`src/rtl/safety_pkg.sv`:
```
// Shared types, default 50 MHz timing constants and the blinker next-state
// function for the Project Forward lighting front end.
package safety_pkg;

    // Blinker operating mode; encodings are visible on the blinkMode port.
    typedef enum logic [1:0] {
        BLINK_OFF    = 2'd0,
        BLINK_LEFT   = 2'd1,
        BLINK_RIGHT  = 2'd2,
        BLINK_HAZARD = 2'd3
    } blink_mode_t;

    // One-cycle press events from the debounced blinker/hazard buttons.
    typedef struct packed {
        logic left;
        logic right;
        logic hazard;
    } press_t;

    // Default timing for a 50 MHz clock.
    localparam int DB_CYCLES_50M   = 500_000;     // 10 ms debounce
    localparam int HALF_PERIOD_50M = 12_500_000;  // 2 Hz blink
    localparam int AUTO_CANCEL_DEF = 10;          // full blink periods
    localparam int PWM_BITS_DEF    = 8;
    localparam int BRAKE_DUTY_DEF  = 255;
    localparam int TAIL_DUTY_DEF   = 64;

    // Mode after applying this cycle's press events. Hazard wins over any
    // simultaneous left/right; left+right together always request hazard;
    // in hazard a lone left or right press is ignored.
    function automatic blink_mode_t next_mode(input blink_mode_t cur,
                                              input press_t      p);
        blink_mode_t nxt;
        nxt = cur;
        if (p.hazard) begin
            nxt = (cur == BLINK_HAZARD) ? BLINK_OFF : BLINK_HAZARD;
        end else if (p.left && p.right) begin
            nxt = BLINK_HAZARD;
        end else if (cur != BLINK_HAZARD) begin
            if (p.left) begin
                nxt = (cur == BLINK_LEFT) ? BLINK_OFF : BLINK_LEFT;
            end else if (p.right) begin
                nxt = (cur == BLINK_RIGHT) ? BLINK_OFF : BLINK_RIGHT;
            end
        end
        return nxt;
    endfunction

endpackage

```
`src/rtl/debounce_filter.sv`:
```
// Button debouncer: 2-FF synchroniser followed by a stability counter.
// The debounced level flips only after the synchronised input has differed
// from it for DB_CYCLES consecutive cycles; rise pulses for one cycle when
// the debounced level goes high.
module debounce_filter
    import safety_pkg::*;
#(
    parameter int DB_CYCLES = DB_CYCLES_50M
) (
    input  logic c50M,
    input  logic reset,
    input  logic din,
    output logic dout,
    output logic rise
);

    localparam int            CW       = (DB_CYCLES > 1) ? $clog2(DB_CYCLES) : 1;
    localparam logic [CW-1:0] CNT_LAST = CW'(DB_CYCLES - 1);

    logic          sync1_q;
    logic          sync2_q;
    logic          level_q;
    logic          rise_q;
    logic [CW-1:0] cnt_q;

    // Bring the asynchronous button into the clock domain.
    // NOTE: sequential state always uses non-blocking assignments so every
    // flop samples the pre-edge value of its neighbours (sync2 gets old sync1).
    always_ff @(posedge c50M or posedge reset) begin
        if (reset) begin
            sync1_q <= 1'b0;
            sync2_q <= 1'b0;
        end else begin
            sync1_q <= din;
            sync2_q <= sync1_q;
        end
    end

    // Count consecutive disagreement cycles and flip the level when stable.
    always_ff @(posedge c50M or posedge reset) begin
        if (reset) begin
            level_q <= 1'b0;
            rise_q  <= 1'b0;
            cnt_q   <= '0;
        end else begin
            rise_q <= 1'b0;
            if (sync2_q != level_q) begin
                if (cnt_q == CNT_LAST) begin
                    level_q <= ~level_q;
                    rise_q  <= ~level_q;
                    cnt_q   <= '0;
                end else begin
                    cnt_q <= cnt_q + 1'b1;
                end
            end else begin
                cnt_q <= '0;
            end
        end
    end

    assign dout = level_q;
    assign rise = rise_q;

endmodule

```
`src/rtl/safety_light_sequencer.sv`:
```
// Lighting and horn front end: debounced buttons, blinker FSM with
// toggle/hazard/auto-cancel, blink phase generator and brake/tail PWM.
module safety_light_sequencer
    import safety_pkg::*;
#(
    parameter int DB_CYCLES   = DB_CYCLES_50M,
    parameter int HALF_PERIOD = HALF_PERIOD_50M,
    parameter int AUTO_CANCEL = AUTO_CANCEL_DEF,
    parameter int PWM_BITS    = PWM_BITS_DEF,
    parameter int BRAKE_DUTY  = BRAKE_DUTY_DEF,
    parameter int TAIL_DUTY   = TAIL_DUTY_DEF
) (
    input  logic       c50M,
    input  logic       reset,
    input  logic       leftBlinker,
    input  logic       rightBlinker,
    input  logic       hazard,
    input  logic       headLight,
    input  logic       horn,
    input  logic       brakes,
    output logic       leftBlinkerOut,
    output logic       rightBlinkerOut,
    output logic       headLightOut,
    output logic       brakeLightOut,
    output logic       hornActive,
    output logic [1:0] blinkMode
);

    localparam int            PH_W    = (HALF_PERIOD > 1) ? $clog2(HALF_PERIOD) : 1;
    localparam logic [PH_W-1:0] PH_LAST = PH_W'(HALF_PERIOD - 1);
    localparam int            PC_W    = (AUTO_CANCEL > 1) ? $clog2(AUTO_CANCEL) : 1;
    localparam logic [PC_W-1:0] PC_LAST = PC_W'((AUTO_CANCEL > 0) ? AUTO_CANCEL - 1 : 0);
    localparam logic [PWM_BITS-1:0] BRAKE_D = PWM_BITS'(BRAKE_DUTY);
    localparam logic [PWM_BITS-1:0] TAIL_D  = PWM_BITS'(TAIL_DUTY);

    // ------------------------------------------------------------------
    // Button debouncers
    // ------------------------------------------------------------------
    logic left_level, right_level, hazard_level;
    logic left_rise, right_rise, hazard_rise;
    logic head_level, head_rise;
    logic horn_level, horn_rise;

    debounce_filter #(.DB_CYCLES(DB_CYCLES)) u_db_left (
        .c50M(c50M), .reset(reset), .din(leftBlinker),
        .dout(left_level), .rise(left_rise)
    );
    debounce_filter #(.DB_CYCLES(DB_CYCLES)) u_db_right (
        .c50M(c50M), .reset(reset), .din(rightBlinker),
        .dout(right_level), .rise(right_rise)
    );
    debounce_filter #(.DB_CYCLES(DB_CYCLES)) u_db_hazard (
        .c50M(c50M), .reset(reset), .din(hazard),
        .dout(hazard_level), .rise(hazard_rise)
    );
    debounce_filter #(.DB_CYCLES(DB_CYCLES)) u_db_head (
        .c50M(c50M), .reset(reset), .din(headLight),
        .dout(head_level), .rise(head_rise)
    );
    debounce_filter #(.DB_CYCLES(DB_CYCLES)) u_db_horn (
        .c50M(c50M), .reset(reset), .din(horn),
        .dout(horn_level), .rise(horn_rise)
    );

    // Blinker levels and level-input edges have no consumer here.
    logic unused_levels;
    assign unused_levels = &{1'b0, left_level, right_level, hazard_level,
                             head_rise, horn_rise};

    assign headLightOut = head_level;
    assign hornActive   = horn_level;

    // ------------------------------------------------------------------
    // Blinker FSM, phase generator and auto-cancel
    // ------------------------------------------------------------------
    blink_mode_t     mode_q, mode_d;
    logic            phase_q, phase_d;
    logic [PH_W-1:0] phase_cnt_q, phase_cnt_d;
    logic [PC_W-1:0] period_q, period_d;
    logic            left_lamp_q, left_lamp_d;
    logic            right_lamp_q, right_lamp_d;
    press_t          press;
    logic            half_done;
    logic            steer_mode;
    logic            cancel;

    assign press      = '{left: left_rise, right: right_rise, hazard: hazard_rise};
    assign half_done  = (phase_cnt_q == PH_LAST);
    assign steer_mode = (mode_q == BLINK_LEFT) || (mode_q == BLINK_RIGHT);
    // The AUTO_CANCEL-th period ends when the OFF half of it completes.
    assign cancel     = (AUTO_CANCEL != 0) && steer_mode && !phase_q &&
                        half_done && (period_q == PC_LAST);

    // Next mode, phase and lamp values; a press always beats auto-cancel.
    // NOTE: every always_comb output gets a default first so no path can
    // leave it unassigned and infer a latch.
    always_comb begin
        mode_d      = next_mode(mode_q, press);
        phase_d     = phase_q;
        phase_cnt_d = phase_cnt_q + 1'b1;
        period_d    = period_q;

        if (!(|press) && cancel) begin
            mode_d = BLINK_OFF;
        end

        if (mode_d == BLINK_OFF) begin
            phase_d     = 1'b0;
            phase_cnt_d = '0;
            period_d    = '0;
        end else if (mode_d != mode_q) begin
            // Every entry into a blinking mode restarts with the lamp lit.
            phase_d     = 1'b1;
            phase_cnt_d = '0;
            period_d    = '0;
        end else if (half_done) begin
            phase_d     = ~phase_q;
            phase_cnt_d = '0;
            if ((AUTO_CANCEL != 0) && steer_mode && !phase_q) begin
                period_d = period_q + 1'b1;
            end
        end

        left_lamp_d  = phase_d && ((mode_d == BLINK_LEFT)  || (mode_d == BLINK_HAZARD));
        right_lamp_d = phase_d && ((mode_d == BLINK_RIGHT) || (mode_d == BLINK_HAZARD));
    end

    // Mode register with phase state and registered lamp drives.
    always_ff @(posedge c50M or posedge reset) begin
        if (reset) begin
            mode_q       <= BLINK_OFF;
            phase_q      <= 1'b0;
            phase_cnt_q  <= '0;
            period_q     <= '0;
            left_lamp_q  <= 1'b0;
            right_lamp_q <= 1'b0;
        end else begin
            mode_q       <= mode_d;
            phase_q      <= phase_d;
            phase_cnt_q  <= phase_cnt_d;
            period_q     <= period_d;
            left_lamp_q  <= left_lamp_d;
            right_lamp_q <= right_lamp_d;
        end
    end

    assign leftBlinkerOut  = left_lamp_q;
    assign rightBlinkerOut = right_lamp_q;
    assign blinkMode       = mode_q;

    // ------------------------------------------------------------------
    // Brake / tail PWM
    // ------------------------------------------------------------------
    logic                brk_sync1_q, brk_sync2_q;
    logic [PWM_BITS-1:0] pwm_cnt_q;
    logic [PWM_BITS-1:0] duty_q;
    logic [PWM_BITS-1:0] target_duty;
    logic [PWM_BITS-1:0] duty_now;
    logic                brake_q;

    // Brake switch is already clean; only synchronise it.
    always_ff @(posedge c50M or posedge reset) begin
        if (reset) begin
            brk_sync1_q <= 1'b0;
            brk_sync2_q <= 1'b0;
        end else begin
            brk_sync1_q <= brakes;
            brk_sync2_q <= brk_sync1_q;
        end
    end

    // Duty priority, and the duty in force for the current count: a new
    // duty takes effect only at count 0 so no period is ever cut short.
    always_comb begin
        target_duty = '0;
        if (brk_sync2_q) begin
            target_duty = BRAKE_D;
        end else if (head_level) begin
            target_duty = TAIL_D;
        end
        duty_now = (pwm_cnt_q == '0) ? target_duty : duty_q;
    end

    // Free-running counter, period-aligned duty latch and registered output.
    always_ff @(posedge c50M or posedge reset) begin
        if (reset) begin
            pwm_cnt_q <= '0;
            duty_q    <= '0;
            brake_q   <= 1'b0;
        end else begin
            pwm_cnt_q <= pwm_cnt_q + 1'b1;
            if (pwm_cnt_q == '0) begin
                duty_q <= target_duty;
            end
            brake_q <= (pwm_cnt_q < duty_now);
        end
    end

    assign brakeLightOut = brake_q;

endmodule

```
`config.mk`:
```
export PLATFORM = asap7
export DESIGN_NAME = safety_light_sequencer
export DESIGN_NICKNAME = d
export VERILOG_FILES = /design/src/rtl/safety_pkg.sv /design/src/rtl/debounce_filter.sv /design/src/rtl/safety_light_sequencer.sv
export SDC_FILE = /design/constraint.sdc
export NUM_CORES = 1
export LEC_CHECK = 0
export BUFFER_PORTS_ARGS = -buffer_cell BUFx4_ASAP7_75t_R
export CAP_MARGIN = 25
export CORE_MARGIN = 2
export CORE_UTILIZATION = 45
export CORNER = WC
export CTS_BUF_LIST = BUFx4_ASAP7_75t_R
export CTS_CLUSTER_DIAMETER = 10
export DETAILED_ROUTE_END_ITERATION = 12
export GPL_TIMING_DRIVEN = 0
export HOLD_SLACK_MARGIN = 6.0
export MAX_ROUTING_LAYER = M5
export PLACE_DENSITY = 0.7
export REMOVE_ABC_BUFFERS = 1
export SLEW_MARGIN = 40
export SYNTH_ARGS = -nofsm -noshare
export SYNTH_HDL_FRONTEND = slang
export SYNTH_HIERARCHICAL = 1
export SYNTH_MINIMUM_KEEP_SIZE = 0
export SYNTH_SLANG_ARGS = --single-unit
```
`constraint.sdc`:
```
# times in ps, capacitances in fF
create_clock -name c50M -period 1010 [get_ports c50M]
set_input_delay 202 -clock c50M [delete_from_list [all_inputs] [get_ports c50M]]
set_output_delay 202 -clock c50M [all_outputs]
set_load 1 [all_outputs]
```
==> results of run 1 <==
area by class of cell:
| class | count | area (µm²) | area share |
|---|---|---|---|
| Clock inverter | 15 | 1.735 | 0.01257 |
| Sequential cell | 165 | 62.55 | 0.4531 |
| Timing Repair Buffer | 16 | 1.925 | 0.01394 |
| Tie cell | 165 | 7.217 | 0.05228 |
| Inverter | 98 | 4.403 | 0.03190 |
| Multi-Input combinational cell | 515 | 54.92 | 0.3979 |
| Tap cell | 122 | 3.558 | 0.02577 |
| Clock buffer | 17 | 1.735 | 0.01257 |
worst max path at each step:
stage | startpoint | to
3_3_place_gp | phase_cnt_q[0]$_DFF_PP0_ | phase_cnt_q[23]$_DFF_PP0_
5_1_grt | phase_cnt_q[1]$_DFF_PP0_ | phase_cnt_q[23]$_DFF_PP0_
6_report | phase_cnt_q[1]$_DFF_PP0_ | phase_cnt_q[23]$_DFF_PP0_
4_1_cts | phase_cnt_q[1]$_DFF_PP0_ | phase_cnt_q[23]$_DFF_PP0_
2_1_floorplan | phase_cnt_q[0]$_DFF_PP0_ | phase_cnt_q[23]$_DFF_PP0_
3_5_place_dp | phase_cnt_q[0]$_DFF_PP0_ | phase_cnt_q[23]$_DFF_PP0_
power by group:
| group | leakage (nW) | switching [W] | total (W) | internal [W] |
|---|---|---|---|---|
| clock | 49.2 | 0.0000569 | 0.0000867 | 0.0000298 |
| sequential | 312 | 0.00000182 | 0.0000905 | 0.0000884 |
| combinational | 1040 | 0.00000883 | 0.0000133 | 0.00000347 |
sequential cells by signal, indices dropped and copies added, names as in the netlist, 2 cells and up:
name / count
blinkMode: 2
duty_q: 8
period_q: 4
phase_cnt_q: 24
pwm_cnt_q: 8
u_db_hazard/cnt_q: 19
u_db_head/cnt_q: 19
u_db_horn/cnt_q: 19
u_db_left/cnt_q: 19
u_db_right/cnt_q: 19
cells in the final DEF (no fill, tap or decap), types with 3 or more instances in the layout:
master / n
INVx2: 8
INVx3: 3
INVx1: 92
AND3x1: 79
AO21x1: 10
AOI21x1: 22
DFFASRHQNx1: 165
TIEHIx1: 165
OA21x2: 4
OR3x1: 40
OR5x2: 10
AND2x2: 27
OAI21x1: 59
OR3x2: 5
AND5x1: 19
NAND2x1: 37
OR2x4: 25
OA211x2: 5
AO221x1: 3
OR4x1: 16
INVx4: 4
XOR2x2: 19
NOR2x1: 10
OR5x1: 19
OR4x2: 10
AND4x2: 25
XNOR2x2: 22
BUFx4: 31
AND4x1: 13
OR2x2: 30
per-stage QoR:
stage	instance area, µm²	util	hold slack, ps	total power (W)	std cells
finish	138.0	0.5023	60.43	0.0001906	1113
global route	138.0	0.5023	63.21	0.0001982	1113
CTS	138.0	0.5023	61.61	0.0001923	1113
detailed placement	134.6	0.4897	67.93	0.0001066	1081
global placement	134.0	0.4875	67.83	0.0001060	1079
floorplan	129.0	-	67.23	0.0001041	943
metal layers:
| layer | track usage | vias up | routed length, µm |
|---|---|---|---|
| M5 | 0.01176 | 0 | 27 |
| M6 | - | 0 | 0 |
| M4 | 0.01409 | 29 | 100 |
| M7 | - | - | 0 |
| M3 | 0.1115 | 241 | 967 |
| M1 | - | 3001 | - |
| M2 | 0.1284 | 4476 | 800 |
==> run metrics, run 1 <==
Routed WL per cell=1.704 µm; hold depth=1; Die ar.=431.8 µm²; run status=complete, no violations; TNS Setup=0 ps; Worst-Margin Slew=174.2 ps; CP max-delay cell=DFFASRHQNx1; Layout fillers=1442; CP Depth=7; Post-Syn Area=126.7 µm²; maxcap violations=0; worst reg2reg path depth=7; Final Max Tran Viols=0; last weighted congestion value of the routability-driven placer=0.6012; VDD IR-drop max=0.9615 mV; Hold Path Class=reg2reg; Die Wd=20.78 µm; n_diodes=0; share of layout cells above drive strength 1=0.2422; minimum clock period=691.5 ps; Final nets=986; total track usage=0.07117; initial drt markers=259; clk root buf=BUFx4; later-pin clock latency in the skew report=117 ps; final worst setup slack=318.5 ps; Largest delay share family, worst path=simple AND/OR/NAND/NOR gates; area grow syn2layout=8.953%; Slew HR=0.4557; Syn Area/Cell=0.1538 µm²; largest net degree at the start of global routing=24; Overflow after GRT=0; PwrDens=1381 nW/µm²; Tcrit/Tclk final=0.6846; DR pass1 iterations=4; CTS H-tree depth=4; ANT nets after route=0; Setup violations, final=0; height of the die=20.78 µm; crit path cell chain=OR5x1 > OR5x1 > OR3x1 > OR4x1 > OR4x1 > XOR2x2 > AND2x4; Crit path required time=1094 ps; post-CTS setup buffer count=0; TritonCTS clock tree=done; dpl ws=324.6 ps; DRC violations left=0; post-synthesis instance total=824; CTS Buf Count=17; I/O pin count=15; WS Path Type=reg2reg; vias in the first global route=7169; Max Clock Freq=1.446 GHz; Critical Path AT=776 ps; Detail Placement HPWL=1326 µm; Critical Path End Type=flip-flop; clock buffer depth=2; RSZ-0062 raised after global routing=no; worst reg2reg endpoint=phase_cnt_q[23]$_DFF_PP0_; r2r startpoint=phase_cnt_q[1]$_DFF_PP0_; clock transition at the registers of the reported paths=43 ps; vias post-DR=7747; setup slack on the worst flop-to-flop path=319 ps; total wire length=1896 µm; Final Hold Vio Count=0; crit-path max FO=7; Largest stage delay, worst path=118 ps; min-delay src=u_db_head/sync1_q$_DFF_PP0_; first-pass GRT wire length=3237 µm; Post-CTS Resized=0; Core Box Area=274.8 µm²; synth warn=37; CP startpoint kind=flip-flop; clk sinks=165; vias per cell=6.960; hold worst-path end=u_db_head/sync2_q$_DFF_PP0_; clk_skew=11.67 ps; crit path buf inv count=0; PortBufs=14; CTS Hold Bufs=0; starting density of the core=0.4610; FP Rows=61; Leakage=1403 nW
Power figures use the tool's default switching activity.
==> run 2: changes to the inputs <==
==> constraint.sdc (replaced) <==
# times in ps, capacitances in fF
create_clock -name c50M -period 648 [get_ports c50M]
set_input_delay 129.6 -clock c50M [delete_from_list [all_inputs] [get_ports c50M]]
set_output_delay 129.6 -clock c50M [all_outputs]
set_load 1 [all_outputs]
==> run metrics, run 2 (synthesized netlist as in run 1, its figures left out) <==
Hold Path Class=in2reg; FP Rows=61 (unchanged); VDD IR-drop max=1.497 mV (+56%); Layout fillers=1446 (+0.28%); Tot Pwr=0.0002962 W (+55%); TritonCTS clock tree=done; Die ar.=431.8 µm² (unchanged); DRC violations left=0 (unchanged); clk sinks=165 (unchanged); Worst-Margin Slew=174.0 ps (-0.1539 ps); last weighted congestion value of the routability-driven placer=0.6012 (unchanged); n_diodes=0 (unchanged); vias per cell=6.975 (+0.21%); first-pass GRT wire length=3247 µm (+0.31%); Critical Path AT=715 ps (-60 ps); clock transition at the registers of the reported paths=42 ps (about the same); commonest cells after routing, fill and taps aside=DFFASRHQNx1, TIEHIx1, INVx1; Layout Utilization=0.5036 (+0.001326); Slew HR=0.4562 (+0.0004820); Leakage=1410 nW (+0.51%); Detail Placement HPWL=1326 µm (unchanged); Final Hold Vio Count=0 (unchanged); Reg with most FFs=phase_cnt_q; vias in the first global route=7199 (+0.42%); crit-path max FO=6 (-1); Die Wd=20.78 µm (unchanged); later-pin clock latency in the skew report=117 ps (about the same); largest net degree at the start of global routing=24 (unchanged); CP startpoint kind=flip-flop; clk root buf=BUFx4; total wire length=1909 µm (+0.69%); PwrDens=2140 nW/µm² (+55%); Tcrit/Tclk final=0.9645 (+0.2799); clock buffer depth=2 (unchanged); Overflow after GRT=0 (unchanged); total track usage=0.07141 (+0.0002471); DR pass1 iterations=4 (unchanged); height of the die=20.78 µm (unchanged); vias post-DR=7798 (+0.66%); Setup violations, final=0 (unchanged); Max Clock Freq=1.600 GHz (+11%); Cell Count Post-Placement=1081 (unchanged); starting density of the core=0.4610 (unchanged); clk_skew=11.55 ps (-0.1127 ps); PortBufs=14 (unchanged); Post-CTS Resized=0 (unchanged); ANT nets after route=0 (unchanged); run status=complete, no violations; share of layout cells above drive strength 1=0.2460 (+0.003804); Critical Path End Type=flip-flop; CTS Buf Count=17 (unchanged); Core Box Area=274.8 µm² (unchanged); Final Max Tran Viols=0 (unchanged); final non-filler cell total=1118 (+0.45%); initial drt markers=250 (-3.5%); RSZ-0062 raised after global routing=no; max reg flops=24 (unchanged); area grow syn2layout=9.241%; I/O pin count=15 (unchanged); final worst setup slack=23.00 ps (-295.5 ps); CTS H-tree depth=4 (unchanged); maxcap violations=0 (unchanged); minimum clock period=625.0 ps (-66.49 ps); Routed WL per cell=1.708 µm (+0.24%); dpl ws=-37.43 ps (-362.0 ps); Final nets=991 (+0.51%); WS Path Type=reg2reg; Crit path required time=738 ps (-356 ps)
-- run 2: cell count changes in the layout (fill, tap and decap cells not counted), sizes merged --
cell,delta
BUF,+5
-- run 2: metrics by stage --
stage	hold slack (ps)	TNS, ps	cell area [µm²]
global route	6.170	0	138.4
global placement	67.83	-35.74	134.0
floorplan	67.23	-0.05229	129.0
finish	17.96	0	138.4
detailed placement	67.93	-37.43	134.6
CTS	15.75	0	138.2
-- run 2: routing by layer --
metal	track usage	wire, µm	up-vias	share of wire
M7	-	0	-	0
M1	-	-	3011	-
M6	-	0	0	0
M5	0.01176	27	0	0.014
M2	0.1283	806	4526	0.42
M3	0.1123	975	236	0.51
M4	0.01427	99	25	0.052
-- run 2: worst max-delay path, stage by stage, from the launching register on --
cell and delay (ps):
DFFASRHQNx1 124, OR5x1 81, OR5x1 83, OR3x1 73, OR4x1 85, OR4x1 72
XOR2x2 56, AND2x4 27
-- run 2: path summary, 6_finish.rpt --
| path | startpoint | endpoint | slack (ps) | depth (start not counted) |
|---|---|---|---|---|
| setup / recovery | phase_cnt_q[0]$_DFF_PP0_ | phase_cnt_q[23]$_DFF_PP0_ | 23 | 7 |
| hold / removal | hazard | u_db_hazard/sync1_q$_DFF_PP0_ | 18 | 1 |
| setup reg to reg | phase_cnt_q[0]$_DFF_PP0_ | phase_cnt_q[23]$_DFF_PP0_ | 23 | 7 |
| hold reg to reg | u_db_head/sync1_q$_DFF_PP0_ | u_db_head/sync2_q$_DFF_PP0_ | 60 | 1 |
| max in group asynchronous | reset | phase_cnt_q[15]$_DFF_PP0_ | 468 | 4 |
| min in group asynchronous | reset | phase_cnt_q[20]$_DFF_PP0_ | 50 | 2 |
-- run 2: final cells by class --
cell class / instances / area (µm²) / share of cell area
Sequential cell: 165 / 62.55 / 0.4519
Inverter: 98 / 4.403 / 0.03181
Timing Repair Buffer: 21 / 2.289 / 0.01654
Clock buffer: 17 / 1.735 / 0.01254
Tie cell: 165 / 7.217 / 0.05214
Multi-Input combinational cell: 515 / 54.92 / 0.3968
Tap cell: 122 / 3.558 / 0.02570
Clock inverter: 15 / 1.735 / 0.01254
-- run 2: what timing repair did --
action | CTS | global route
endpoints found under the setup margin | 1 | 1
pin swaps | 2 | 0
endpoints found under the hold margin | 0 | 1
gates cloned | 0 | 0
setup buffers | 2 | 2
hold buffers | 0 | 1
-- run 2: where the power goes --
| group | leakage (nW) | switching (W) | total, W | internal, W |
|---|---|---|---|---|
| Clock | 49.2 | 0.0000885 | 0.000135 | 0.0000465 |
| Sequential | 312 | 0.00000282 | 0.000141 | 0.000138 |
| Combinational | 1050 | 0.0000138 | 0.0000203 | 0.00000546 |
==> run 3: changes to the inputs <==
--- a/config.mk
+++ b/config.mk
@@ -8,7 +8,7 @@
 export BUFFER_PORTS_ARGS = -buffer_cell BUFx4_ASAP7_75t_R
 export CAP_MARGIN = 25
 export CORE_MARGIN = 2
-export CORE_UTILIZATION = 45
+export CORE_UTILIZATION = 35
 export CORNER = WC
 export CTS_BUF_LIST = BUFx4_ASAP7_75t_R
 export CTS_CLUSTER_DIAMETER = 10
@@ -16,7 +16,7 @@
 export GPL_TIMING_DRIVEN = 0
 export HOLD_SLACK_MARGIN = 6.0
 export MAX_ROUTING_LAYER = M5
-export PLACE_DENSITY = 0.7
+export PLACE_DENSITY = 0.59
 export REMOVE_ABC_BUFFERS = 1
 export SLEW_MARGIN = 40
 export SYNTH_ARGS = -nofsm -noshare
==> run metrics, run 3 (synthesized netlist as in run 1, its figures left out) <==
internal cell power=0.0001897 W (about the same); TritonCTS clock tree=done; first-pass GRT wire length=3258 µm (+0.34%); later-pin clock latency in the skew report=117 ps (about the same); DP Area=135.1 µm² (+0.37%); Die ar.=530.2 µm² (+23%); Layout fillers=1772 (+23%); Worst-Margin Slew=171.7 ps (-2.361 ps); total wire length=1937 µm (+1.5%); Comb pwr share=0.069 (about the same); last weighted congestion value of the routability-driven placer=0.5945 (-1.1%); vias in the first global route=7068 (-1.8%); clk_skew=9.498 ps (-2.055 ps); FP Rows=69 (+13%); Die Wd=23.03 µm (+11%); clk sinks=165 (unchanged); vias per cell=6.776 (-2.8%); worst reg2reg path depth=7 (unchanged); Reg with most FFs=phase_cnt_q; hold depth=1 (unchanged); share of layout cells above drive strength 1=0.2475 (+0.001511); area grow syn2layout=9.575%; commonest cells after routing, fill and taps aside=DFFASRHQNx1, TIEHIx1, INVx1; DR pass1 iterations=4 (unchanged); CTS Buf Count=17 (unchanged); Detail Placement HPWL=1342 µm (+1.2%); Max Clock Freq=1.619 GHz (+1.2%); clock transition at the registers of the reported paths=42 ps (about the same); Reg power frac=0.475 (about the same); RSZ-0062 raised after global routing=no; Crit. Startpoint=phase_cnt_q[3]$_DFF_PP0_; Slew HR=0.4635 (+0.007377); ANT nets after route=0 (unchanged); Routed WL per cell=1.705 µm (-0.14%); Tcrit/Tclk final=0.9534 (-0.01113); largest net degree at the start of global routing=24 (unchanged); crit-path max FO=6 (unchanged); Critical Path End Type=flip-flop; Critical Path AT=704 ps (-12 ps); VDD IR-drop max=1.103 mV (-26%); PwrDens=2133 nW/µm² (-0.35%); Sw Ratio=0.3544 (-0.0004761); Leakage=1412 nW (+0.13%); max reg flops=24 (unchanged); Net Sw Power=0.0001049 W (-0.18%); CP startpoint kind=flip-flop; maxcap violations=0 (unchanged); PortBufs=14 (unchanged); worst reg2reg endpoint=phase_cnt_q[23]$_DFF_PP0_; r2r startpoint=phase_cnt_q[3]$_DFF_PP0_; footprint of the multi-input gates=54.92 µm² (unchanged); height of the die=23.03 µm (+11%); run status=complete, no violations; Final nets=993 (+0.20%); setup slack on the worst flop-to-flop path=30 ps (+7 ps); Overflow after GRT=0 (unchanged); WS Path Type=reg2reg; minimum clock period=617.8 ps (-7.214 ps); Tot Pwr=0.0002961 W (about the same); Core Box Area=353.1 µm² (+28%); post-route cell area=138.8 µm² (+0.31%); CP Capture Point=phase_cnt_q[23]$_DFF_PP0_; Clock Power Share=0.455 (about the same); initial drt markers=140 (-44%); clock buffer depth=2 (unchanged); register area=62.55 µm² (unchanged); total track usage=0.05822 (-0.01319); Final Max Tran Viols=0 (unchanged); Setup violations, final=0 (unchanged); n_diodes=0 (unchanged); CTS H-tree depth=4 (unchanged); clk root buf=BUFx4; Crit path required time=734 ps (-4 ps); DRC violations left=0 (unchanged); I/O pin count=15 (unchanged); starting density of the core=0.3588 (-0.1022); min-delay src=headLight; Final Hold Vio Count=0 (unchanged); Post-CTS Resized=0 (unchanged); vias post-DR=7698 (-1.3%); Hold Path Class=in2reg
## run 3: metal layers
layer  global-route usage  vias to the layer above  wire length (µm)
M7                      -                        -                 0
M6                      -                        0                 0
M5                0.01167                        0                35
M4                0.01336                       23                84
M3                0.08635                      161               959
M2                 0.1071                     4499               857
M1                      -                     3015                 -
## run 3: what timing repair did
item                                    in CTS  in global routing
hold endpoints to repair                     0                  4
endpoints found under the setup margin       1                  0
setup buffers                                3                  0
hold buffers                                 0                  4
## run 3: worst min-delay path by stage
| stage | to |
|---|---|
| 2_1_floorplan | brk_sync2_q$_DFF_PP0_ |
| 3_3_place_gp | u_db_head/sync2_q$_DFF_PP0_ |
| 3_5_place_dp | u_db_head/sync2_q$_DFF_PP0_ |
| 4_1_cts | u_db_left/sync1_q$_DFF_PP0_ |
| 5_1_grt | u_db_head/sync1_q$_DFF_PP0_ |
| 6_report | u_db_head/sync1_q$_DFF_PP0_ |
## run 3: cell type report
| class | instances | share of cell area |
|---|---|---|
| Multi-Input combinational cell | 515 | 0.3956 |
| Timing Repair Buffer | 23 | 0.01775 |
| Inverter | 98 | 0.03172 |
| Tap cell | 138 | 0.02899 |
| Clock inverter | 15 | 0.01092 |
| Clock buffer | 17 | 0.01250 |
| Sequential cell | 165 | 0.4505 |
| Tie cell | 165 | 0.05198 |
## run 3: critical path, stage by stage, from the launching register on
cell	delay, ps
DFFASRHQNx1	110
OR5x1	83
OR5x1	82
OR3x1	72
OR4x1	84
OR4x1	72
XOR2x2	56
AND2x4	27
## run 3: metrics by stage
| stage | setup slack, ps | setup TNS (ps) | hold WS, ps | cells | utilization |
|---|---|---|---|---|---|
| after floorplan | -0.05229 | -0.05229 | 67.23 | 943 | - |
| after global placement | -35.29 | -35.29 | 67.86 | 1095 | 0.3807 |
| after detailed placement | -36.31 | -36.31 | 67.86 | 1097 | 0.3825 |
| after CTS | 28.48 | 0 | 10.92 | 1132 | 0.3923 |
| after global routing | 16.07 | 0 | 6.751 | 1136 | 0.3932 |
| final | 30.21 | 0 | 21.66 | 1136 | 0.3932 |
## run 3: power by group through the flow
| stage | sequential (W) | combinational, W | clock (W) |
|---|---|---|---|
| 6_report | 0.000141 | 0.0000205 | 0.000135 |
| 5_1_grt | 0.000141 | 0.0000222 | 0.000146 |
| 4_1_cts | 0.000141 | 0.0000203 | 0.000139 |
| 3_5_place_dp | 0.000145 | 0.0000202 | 0 |
| 3_3_place_gp | 0.000145 | 0.0000192 | 0 |
| 2_1_floorplan | 0.000145 | 0.0000164 | 0 |
